`src/rtl/demux1to4_32bit_buf.sv`:
```
// Buffered 1-to-4 demux: steers or broadcasts one producer word
// into four held channels, each released by its consumer's ack.
//
// Ports:
//   clk, reset_n          clock, async active-low reset
//   in_data/in_sel        producer word and destination channel
//   in_bcast              deliver to all four channels at once
//   in_valid/in_ready     producer handshake (ready is combinational)
//   out0..out3            channel holding registers
//   out_valid/out_ack     per-channel hold flag and consumer take
//   busy                  any channel holds a word
module demux1to4_32bit_buf #(
  parameter int WIDTH = 32
) (
  input  logic             clk,
  input  logic             reset_n,
  input  logic [WIDTH-1:0] in_data,
  input  logic [1:0]       in_sel,
  input  logic             in_bcast,
  input  logic             in_valid,
  output logic             in_ready,
  output logic [WIDTH-1:0] out0,
  output logic [WIDTH-1:0] out1,
  output logic [WIDTH-1:0] out2,
  output logic [WIDTH-1:0] out3,
  output logic [3:0]       out_valid,
  input  logic [3:0]       out_ack,
  output logic             busy
);

  logic [WIDTH-1:0] data_q [4];
  logic [3:0]       valid_q;
  logic [3:0]       free;
  logic [3:0]       target;
  logic [3:0]       load;
  logic             accept;

  // a channel being acked this cycle can be refilled at the same edge
  assign free = ~valid_q | out_ack;

  always_comb begin
    target = 4'b0000;
    if (in_bcast) begin
      target = 4'b1111;
    end else begin
      unique case (in_sel)
        2'd0: target = 4'b0001;
        2'd1: target = 4'b0010;
        2'd2: target = 4'b0100;
        2'd3: target = 4'b1000;
        default: target = 4'b0000;
      endcase
    end
  end

  // broadcast needs every channel free: all or nothing
  assign in_ready = in_bcast ? (&free) : (|(free & target));
  assign accept   = in_valid & in_ready;
  assign load     = accept ? target : 4'b0000;

  always_ff @(posedge clk or negedge reset_n) begin
    if (!reset_n) begin
      valid_q <= 4'b0000;
      for (int k = 0; k < 4; k++) begin
        data_q[k] <= '0;
      end
    end else begin
      valid_q <= load | (valid_q & ~out_ack);
      for (int k = 0; k < 4; k++) begin
        if (load[k]) begin
          data_q[k] <= in_data;
        end
      end
    end
  end

  assign out0      = data_q[0];
  assign out1      = data_q[1];
  assign out2      = data_q[2];
  assign out3      = data_q[3];
  assign out_valid = valid_q;
  assign busy      = |valid_q;

endmodule

```
`config.mk`:
```
export PLATFORM = ihp-sg13g2
export DESIGN_NAME = demux1to4_32bit_buf
export DESIGN_NICKNAME = d
export VERILOG_FILES = /design/src/rtl/demux1to4_32bit_buf.sv
export SDC_FILE = /design/constraint.sdc
export NUM_CORES = 1
export LEC_CHECK = 0
export ABC_AREA = 1
export CAP_MARGIN = 30
export CORE_ASPECT_RATIO = 0.7
export CORE_MARGIN = 20
export CORE_UTILIZATION = 35
export DETAILED_ROUTE_END_ITERATION = 16
export DONT_BUFFER_PORTS = 1
export HOLD_SLACK_MARGIN = 0.05
export PLACE_DENSITY = 0.53
export SLEW_MARGIN = 25
export SYNTH_ARGS = -nofsm -noshare
export SYNTH_HDL_FRONTEND = slang
export SYNTH_SLANG_ARGS = --single-unit
```
`constraint.sdc`:
```
create_clock -name clk -period 1.06 [get_ports clk]
set_input_delay 0.053 -clock clk [delete_from_list [all_inputs] [get_ports clk]]
set_output_delay 0.053 -clock clk [all_outputs]
set_load 0.02 [all_outputs]
```
# After elaboration in Yosys (flattened, before gate mapping)
# Index checks and enable logic that the tools add are counted.
# word_totals
wordCells,23
ff_bits,132
input_bits,42
# classes
n_reduce_logical,4
muxes,4
eq_ne,3
bitwise,7
# ops
operator,count
4-bit one-hot mux with 4 select lines,1
4-bit bitwise AND,2
4-bit 2-to-1 mux,2
4-bit inverter,2
4-bit OR,2
4-bit OR reduction,2
"2-bit == test, second input constant",2
4-bit AND reduction,1
"2-bit by 1-bit == test with 1-bit output, second input constant",1
2-bit zero test,1
1-bit bitwise AND,1
1-bit 2-to-1 mux,1

# Depth between registers and ports, before layout
# Gate-level depths: netlist (run 1).
# logic_depth
word_depth,9
ltp_mapped,13
ltp_nobuf,10

# Worst setup path before layout (run 1)
# OpenSTA, ideal clock, no wires.
# synth_path
path_type,register to register
from,"register valid_q[3], in the netlist out_valid[3]"
to,register data_q (netlist bit out0[0])
stages_incl_launch_ff,11
setup_ns,0.118
arrival_ns,1.017
required_time_ns,0.942
path_buffers,2
slack_ns,-0.075
path_cell_list,dfrbpq_1 inv_1 nor2_1 nor2_1 a21oi_1 nor2_2 nand3_1 buf_8 buf_16 nand2_2 nand2_2
# synth_between
elab_chain_cells,7
# synth_lines
element,line,text
from (decl),32,logic [3:0] valid_q;
from (signal assigned),68,valid_q <= load | (valid_q & ~out_ack);
4-bit inverter *,39,assign free = ~valid_q | out_ack;
4-bit OR *,39,
4-bit bitwise AND,57,assign in_ready = in_bcast ? (&free) : (|(free & target));
4-bit OR reduction,57,
1-bit 2-to-1 mux *,57,
net in_ready,21,"output logic in_ready,"
1-bit bitwise AND *,58,assign accept = in_valid & in_ready;
4-bit 2-to-1 mux *,59,assign load = accept ? target : 4'b0000;
"to (signal, indexed assignment)",71,data_q[k] <= in_data;
to (decl),31,logic [WIDTH-1:0] data_q [4];
# The timed path passes the listed nets; every way through them passes the cells marked *.
# A chain may end at the register's enable or synchronous reset.

# Final worst setup path (run 1)
# layout_path
from,"register valid_q[3], in the netlist out_valid[3]"
to,register data_q (netlist bit out3[8])
# layout_between
elab_chain_cells,7
# layout_lines
element,line
4-bit inverter *,39
4-bit OR *,39
4-bit bitwise AND,57
4-bit OR reduction,57
1-bit 2-to-1 mux *,57
1-bit bitwise AND *,58
4-bit 2-to-1 mux *,59
# Every way passes the cells marked *; elsewhere a longest branch is shown, timed or not.

==> results of run 1 <==
## synthesized netlist by cell type
cell,n,share of area [%]
a21oi_1,1,0.077
buf_1,12,0.73
buf_16,12,4.6
buf_8,22,4.4
dfrbpq_1,132,55
inv_1,8,0.37
inv_2,1,0.061
inv_4,2,0.18
nand2_1,32,2.0
nand2_2,240,22
nand2b_1,2,0.15
nand3_1,132,10
nand4_1,1,0.092
nor2_1,6,0.37
nor2_2,2,0.18
nor3_2,1,0.14
## worst paths after layout
kind | slack, ps | to | cells after the start
min in group clk | 80 | out1[2] | 5
min | -200 | out0[26] | 0
max in group asynchronous | 1080 | out1[11] | 0
min reg2reg | 350 | out1[2] | 2
max reg2reg | -160 | out3[8] | 12
max | -160 | out3[8] | 12
## area by class of cell
| class | instances | area, µm² |
|---|---|---|
| fill | 1844 | 17800 |
| sequential | 132 | 6470 |
| multi-input combinational | 417 | 4260 |
| timing repair buffer | 153 | 3060 |
| clock buffer | 50 | 1510 |
| inverter | 11 | 88.9 |
| clock inverter | 4 | 21.8 |
## stage by stage
stage	setup slack [ps]	TNS [ps]
floorplan	-24.6	-2300
global placement	-107	-9870
detailed placement	-332	-14040
CTS	-121	-11940
global route	-216	-23930
finish	-156	-14030
## per-layer routing
metal | vias up | GRT usage (%) | routed length (µm)
Metal2 | 2200 | 17.0 | 14400
Metal3 | 53 | 12.4 | 13000
Metal5 | - | 0 | 0
Metal1 | 2393 | - | -
Metal4 | 0 | 0.116 | 400
## power groups by stage
stage / combinational, W / sequential (W) / clock [W]
floorplan: 0.00143 / 0.00929 / 0
global placement: 0.00168 / 0.00964 / 0
detailed placement: 0.00174 / 0.00965 / 0
CTS: 0.00216 / 0.00962 / 0.00645
global route: 0.00253 / 0.00969 / 0.00671
finish: 0.00235 / 0.00955 / 0.00641
## timing repair
item | CTS | global route
cloned | 0 | 0
resized for setup | 59 | 43
pin swaps | 56 | 31
setup buffers | 13 | 9
hold endpoints to repair | 264 | 61
setup endpoints to repair | 132 | 134
## worst max-delay path: stages, from the launching register on
cell and delay (ps):
dfrbpq_2 190, inv_4 30, nor2_2 40, nand2b_1 100
nand2_2 40, nor2_2 40, nor3_2 140, buf_2 120
buf_8 80, buf_16 80, buf_16 70, nand3_1 100
nand2_2 50
## state kept, by name (all words and copies together), names as in the netlist
register / count
out0: 32
out1: 32
out2: 32
out3: 32
out_valid: 4
## cell families after synthesis
logic type,count (synthesis),share of synthesized area [%]
AO/OA/AOI/OAI,1,0.0765
buffers and inverters,57,10.3
flip-flops,132,54.6
AND/OR/NAND/NOR,416,35.0
==> flow_summary_export.csv, run 1 <==
group,metric,value,unit
setup_path,r2r-start,"out_valid[3]",
setup_path,worst_setup_path_end_kind,"flop",
route,wire_per_inst,36.3,µm
timing,fin_crit_sh,115,%
finish,fin_util,46.5,%
route,antenna_left,0,
placed_design,dp_hpwl,20300,µm
route,first_pass_iters,4,
run_status,violations,"hold timing, fanout limit, setup timing",
clock_network,insertion_delay,370,ps
synth,netlist_area,11900,µm²
synth,syn_inst,606,
grt,grt_pass1_vias,4969,
route,wl,27800,µm
finish,nets,806,
synth,ys_types,16,
timing,hold_viol,132,
power,p_leak,1280,nW
finish,final_area,15400,µm²
synth,avgSynthCellArea,19.6,µm²
clock_network,h-tree-depth,5,
grt,grt_max_degree,133,
setup_path,required,1310,ps
setup_path,cp-start-kind,"flop",
die,io_pins,176,
finish,fin_cells,767,
finish,drive_gt1_share,53.3,%
clock_network,cts_buffer_depth,3,
die,rows,40,
timing,drv_fanout,1,
timing,drv_slew,0,
timing,slew_headroom,88.9,%
route,via_per_inst,6.06,
power,p_comb_share,12.8,%
synth,syn_nets,648,
setup_path,critPathKind,"reg -> reg",
timing,setup_viol,133,
power,power_switching,0.00429,W
die,die_area,50400,µm²
placed_design,port_buffers,0,
grt,grt_pass1_wl,40300,µm
synth,synth_warnings,1,
finish,most-common-layout-cells,"nand2_2, nand3_1, dfrbpq_1",
clock_network,cts.sink_count,132,
clock_network,root_buffer,"buf_8",
power,switching_share,23.4,%
clock_network,ctsHoldBuffers,39,
power,internal-power,0.0140,W
worst_hold_path,hp-class,"in -> async",
timing,tightest_slew,279,ps
power,p_per_area,1190,nW/µm²
die,die_h,194,µm
timing,clock_skew,7.90,ps
synth,seq_area_frac_synth,54.6,%
clock_network,cts_tree,"built",
placed_design,placed_area,12100,µm²
grt,antenna_found_initial,0,
timing,rsz0062_at_grt,"true",
setup_path,arrival,1460,ps
route,drc_errors,0,
die,die_x,260,µm
power,power_frac_seq,52.2,%
power,power.share.clock,35.0,%
power,max-vdd-ir-drop,17.2,mV
run,max_cap_viol_count,0,
grt,gr-total-overflow,0,
placed_design,place_congestion,0.560,
clock_network,path_clk_slew,30,ps
timing,finalCriticalPeriod,1220,ps
grt,grt_usage,7.24,%
clock_network,cts-buffers-inserted,49,
setup_path,critPathMaxFanout,8,
setup_path,worstSetupStartpoint,"out_valid[3]",
route,vias,4646,
die,core,33200,µm²
power,finalPower,0.0183,W
timing,hold-worst-slack,-204,ps
timing,fmax,0.823,GHz
synth,synth_seq_cells,132,
timing,setup_slack,-156,ps
finish,area_delta_synth_final,30.1,%
die,start_util,35.7,%
route,drt_iter0_drc,227,
die,tap_cells,0,
run_status,status,"finished with violations",
finish,final_common_cell,"nand2_2",
finish,diodes,0,
placed_design,dp.cells,655,
Power figures use the tool's default switching activity.
==> run 2: changes to the inputs <==
- REMOVE_ABC_BUFFERS: unset -> 1
==> flow_summary_export.csv, run 2 (same netlist as run 1, synthesis figures left out) <==
group,metric,value,unit
run_status,status,"finished with violations",
run_status,violations,"hold timing, fanout limit, setup timing",
power,power_frac_seq,51.9,%
route,vias,4767,
setup_path,required,1300,ps
grt,grt_pass1_vias,5102,
power,max-vdd-ir-drop,15.5,mV
clock_network,cts_tree,"built",
setup_path,critPathKind,"reg -> reg",
finish,most-common-layout-cells,"nand2_2, nand3_1, dfrbpq_1",
clock_network,ctsHoldBuffers,40,
power,power_switching,0.00427,W
clock_network,root_buffer,"buf_8",
placed_design,dp_slack,-322,ps
grt,antenna_found_initial,0,
timing,finalCriticalPeriod,1200,ps
timing,fin_setup_tns,-12550,ps
die,die_h,194,µm
timing,fin_crit_sh,113,%
setup_path,rrSetupSlack,-140,ps
run,max_cap_viol_count,0,
route,drt_iter0_drc,182,
clock_network,insertion_delay,370,ps
clock_network,path_clk_slew,30,ps
placed_design,place_congestion,0.577,
route,wl_metal4,291,µm
grt,grt_max_degree,133,
setup_path,arrival,1440,ps
timing,slew_headroom,87.0,%
timing,clock_skew,5.38,ps
finish,nets,828,
power,p_leak,1260,nW
power,power.share.clock,34.4,%
clock_network,cts.sink_count,132,
power,p_per_area,1160,nW/µm²
power,switching_share,23.2,%
power,p_comb_share,13.7,%
power,internal-power,0.0142,W
worst_hold_path,hp-class,"in -> async",
route,drc_errors,0,
timing,setup_viol,132,
finish,n_fill_cell,1803,
die,rows,40,
finish,drive_gt1_share,52.8,%
route,first_pass_iters,4,
die,start_util,35.7,%
timing,rsz0062_at_grt,"true",
die,io_pins,176,
setup_path,worst_setup_path_end_kind,"flop",
finish,fin_cells,788,
route,wl,27600,µm
placed_design,dp.cells,656,
timing,tightest_slew,327,ps
grt,grt_pass1_wl,40100,µm
placed_design,placed_area,12200,µm²
timing,hold-worst-slack,-204,ps
setup_path,reg2regPathDepth,12,
route,wire_per_inst,35.0,µm
setup_path,r2r-start,"out_valid[3]",
finish,area_delta_synth_final,34.3,%
timing,hold_viol,132,
setup_path,critPathMaxFanout,8,
timing,drv_fanout,1,
setup_path,cp-start-kind,"flop",
timing,fmax,0.833,GHz
die,die_area,50400,µm²
route,via_per_inst,6.05,
route,metal2_length,14200,µm
setup_path,crit-reg2reg-capture,"out3[23]",
route,wl_metal3,13100,µm
finish,diodes,0,
finish,final_common_cell,"nand2_2",
clock_network,cts-buffers-inserted,49,
clock_network,h-tree-depth,5,
clock_network,cts_buffer_depth,3,
grt,grt_usage,7.20,%
timing,setup_slack,-140,ps
die,die_x,260,µm
die,core,33200,µm²
timing,drv_slew,0,
die,tap_cells,0,
route,antenna_left,0,
placed_design,dp_hpwl,19800,µm
placed_design,port_buffers,0,
finish,final_area,15900,µm²
grt,gr-total-overflow,0,
## run 2: changes by cell type in the layout (fill, tap and decap cells not counted), sizes merged
cell,delta
buf,+20
dlygate4sd3,+1
## run 2: area by class of cell
| type | count | area [µm²] | area share, % |
|---|---|---|---|
| clock inverters | 4 | 21.8 | 0.137 |
| flip-flops and latches | 132 | 6470 | 40.7 |
| inverters | 11 | 92.5 | 0.581 |
| repair buffers | 175 | 3550 | 22.3 |
| clock buffers | 49 | 1500 | 9.45 |
| multi-input cells | 417 | 4280 | 26.9 |
## run 2: per-stage QoR
| step | total power, W | util [%] |
|---|---|---|
| final | 0.0184 | 48.0 |
| after global routing | 0.0191 | 48.0 |
| after CTS | 0.0182 | 45.2 |
| after global placement | 0.0114 | 36.6 |
| after floorplan | 0.0104 | - |
| after detailed placement | 0.0114 | 36.7 |
## run 2: power groups by stage
stage / clock network (W) / registers, W / logic, W
final: 0.00634 / 0.00957 / 0.00252
after global placement: 0 / 0.00963 / 0.00173
after global routing: 0.00666 / 0.00969 / 0.00272
after floorplan: 0 / 0.00928 / 0.00114
after detailed placement: 0 / 0.00963 / 0.00178
after CTS: 0.00641 / 0.00961 / 0.00215
## run 2: routing by layer
| layer | up-vias | part of all wire (%) | global-route usage, % |
|---|---|---|---|
| Metal5 | - | 0 | 0 |
| Metal2 | 2281 | 51 | 16.8 |
| Metal4 | 0 | 1.1 | 0 |
| Metal3 | 55 | 47 | 12.5 |
| Metal1 | 2431 | - | - |
## run 2: how the worst max path moves through the flow
stage / start / endpoint / slack [ps] / depth (start not counted)
6_report: out_valid[3] / out3[23] / -140 / 12
5_1_grt: out_valid[1] / out3[26] / -220 / 13
4_1_cts: out_valid[3] / out3[23] / -120 / 12
3_5_place_dp: out_valid[3] / out1[15] / -320 / 11
3_3_place_gp: out_valid[0] / out3[0] / -140 / 10
2_1_floorplan: out_valid[3] / out0[0] / -1660 / 7
## run 2: worst max-delay path: stages, from the launching register on
cell and delay [ps]:
dfrbpq_2 190, inv_4 30, nor2_2 40, nand2b_1 90
nand2_2 40, nor2_2 50, nor3_2 110, buf_2 120
buf_8 90, buf_16 80, buf_16 70, nand3_1 110
nand2_2 60
## run 2: timing repair
| item | CTS | global route |
|---|---|---|
| pin swaps | 31 | 67 |
| gates resized for setup | 55 | 66 |
| setup buffers | 21 | 51 |
| endpoints found under the hold margin | 264 | 87 |
| endpoints found under the setup margin | 132 | 134 |
==> run 3: changes to the inputs <==
- clock period: 1.06 -> 1.1 ns (I/O delays scaled with it)
==> flow_summary_export.csv, run 3 (same netlist as run 1, synthesis figures left out) <==
group,metric,value,unit
die,start_util,35.7,%
setup_path,crit-reg2reg-capture,"out3[8]",
die,rows,40,
setup_path,cp_num_buf_inv,4,
clock_network,root_buffer,"buf_8",
finish,ff_latch_area,6470,µm²
run_status,status,"finished with violations",
power,p_leak,1270,nW
finish,n_fill_cell,1843,
setup_path,rrSetupSlack,-80,ps
timing,drv_slew,0,
placed_design,port_buffers,0,
setup_path,slowest_stage,"dfrbpq_1",
setup_path,critPathKind,"reg -> reg",
route,wire_per_inst,35.4,µm
setup_path,critical_path.max_stage_delay,180,ps
power,switching_share,23.3,%
timing,hold_viol,132,
power,internal-power,0.0136,W
grt,grt_pass1_vias,5064,
timing,slew_headroom,88.0,%
route,wl,27700,µm
clock_network,ctsHoldBuffers,38,
setup_path,path_delay_family,"simple AND/OR/NAND/NOR gates",
clock_network,insertion_delay,370,ps
die,die_h,194,µm
timing,fmax,0.848,GHz
power,p_per_area,1130,nW/µm²
setup_path,worst_setup_path_end_kind,"flop",
route,drt_iter0_drc,223,
finish,diodes,0,
grt,grt_max_degree,133,
finish,multi_input_area,4250,µm²
run,max_cap_viol_count,0,
timing,fin_crit_sh,107,%
setup_path,cp-start-kind,"flop",
finish,final_common_cell,"nand2_2",
power,p_comb_share,13.4,%
route,vias,4728,
power,power.share.clock,34.6,%
clock_network,cts-buffers-inserted,49,
run_status,violations,"hold timing, fanout limit, setup timing",
setup_path,critPathMaxFanout,8,
route,via_per_inst,6.05,
finish,fin_cells,782,
setup_path,required,1350,ps
placed_design,place_congestion,0.574,
clock_network,path_clk_slew,30,ps
route,drc_errors,0,
clock_network,cts_buffer_depth,3,
timing,setup_viol,130,
timing,rsz0062_at_grt,"true",
setup_path,cp.depth,11,
clock_network,h-tree-depth,5,
finish,drive_gt1_share,51.7,%
route,antenna_left,0,
die,die_area,50400,µm²
setup_path,path_cells,"inv_2 -> nor2_2 -> nand2b_1 -> nand2_2 -> nor2_2 -> nor3_2 -> buf_8 -> buf_16 -> buf_16 -> nand3_1 -> nand2_2",
power,max-vdd-ir-drop,52.1,mV
placed_design,dp.cells,655,
die,tap_cells,0,
timing,hold-worst-slack,-205,ps
grt,grt_usage,7.25,%
grt,grt_pass1_wl,40700,µm
setup_path,arrival,1430,ps
route,first_pass_iters,4,
finish,fin_util,47.3,%
timing,setup_slack,-79.0,ps
die,die_x,260,µm
timing,drv_fanout,1,
finish,most-common-layout-cells,"nand2_2, nand3_1, dfrbpq_1",
setup_path,r2r-start,"out_valid[3]",
grt,gr-total-overflow,0,
timing,tightest_slew,301,ps
timing,clock_skew,12.4,ps
clock_network,cts.sink_count,132,
die,io_pins,176,
finish,nets,822,
timing,finalCriticalPeriod,1180,ps
clock_network,cts_tree,"built",
setup_path,worstSetupStartpoint,"out_valid[3]",
power,power_switching,0.00413,W
setup_path,worstSetupEndpoint,"out3[8]",
placed_design,dp_slack,-142,ps
die,core,33200,µm²
finish,area_delta_synth_final,32.3,%
worst_hold_path,hp-class,"in -> async",
placed_design,dp_hpwl,19700,µm
power,power_frac_seq,52.0,%
grt,antenna_found_initial,0,
setup_path,reg2regPathDepth,11,
## run 3: cell count changes in the layout (fill, tap and decap cells not counted)
cell,before,now
buf_2,11,14
buf_16,54,52
nand2_2,265,258
nand2_1,7,14
buf_8,59,54
dlygate4sd3_1,40,38
dfrbpq_2,4,3
dfrbpq_1,128,129
## run 3: stage by stage
stage | setup TNS, ps | power (W) | instance area, µm²
after floorplan | -210580 | 0.0100 | 10700
after global placement | -9340 | 0.0109 | 12100
after detailed placement | -12450 | 0.0110 | 12100
after CTS | -3760 | 0.0176 | 15100
after global routing | -17420 | 0.0184 | 15700
final | -6530 | 0.0177 | 15700
## run 3: cell type report
class	count	share of cell area [%]
Clock inverter	4	0.139
Sequential cell	132	41.3
Clock buffer	49	9.59
Inverter	11	0.590
Timing Repair Buffer	169	21.3
Multi-Input combinational cell	417	27.1
## run 3: worst min path at each step
stage / from / endpoint
final: reset_n / out1[26]
after global routing: reset_n / out1[12]
after CTS: reset_n / out1[12]
after floorplan: reset_n / out0[0]
after detailed placement: in_data[0] / out3[0]
after global placement: in_data[31] / out2[31]
## run 3: per-layer routing
layer	part of all wire (%)	global-route usage [%]	wire, µm
Metal3	48	12.7	13200
Metal5	0.28	0	77
Metal4	1.1	0.160	310
Metal2	51	16.6	14100
## run 3: repair_timing
| item | 4_1_cts | 5_1_grt |
|---|---|---|
| setup buffers | 21 | 18 |
| endpoints found under the setup margin | 130 | 133 |
| gates resized for setup | 76 | 40 |
| endpoints found under the hold margin | 264 | 132 |
| pin swaps | 58 | 56 |
| gates cloned | 0 | 0 |
## run 3: power groups by stage
stage / Clock, W / Combinational (W) / Sequential, W
finish: 0.00613 / 0.00237 / 0.00922
global route: 0.00646 / 0.00256 / 0.00934
CTS: 0.00620 / 0.00215 / 0.00926
detailed placement: 0 / 0.00168 / 0.00929
global placement: 0 / 0.00163 / 0.00929
floorplan: 0 / 0.00109 / 0.00894
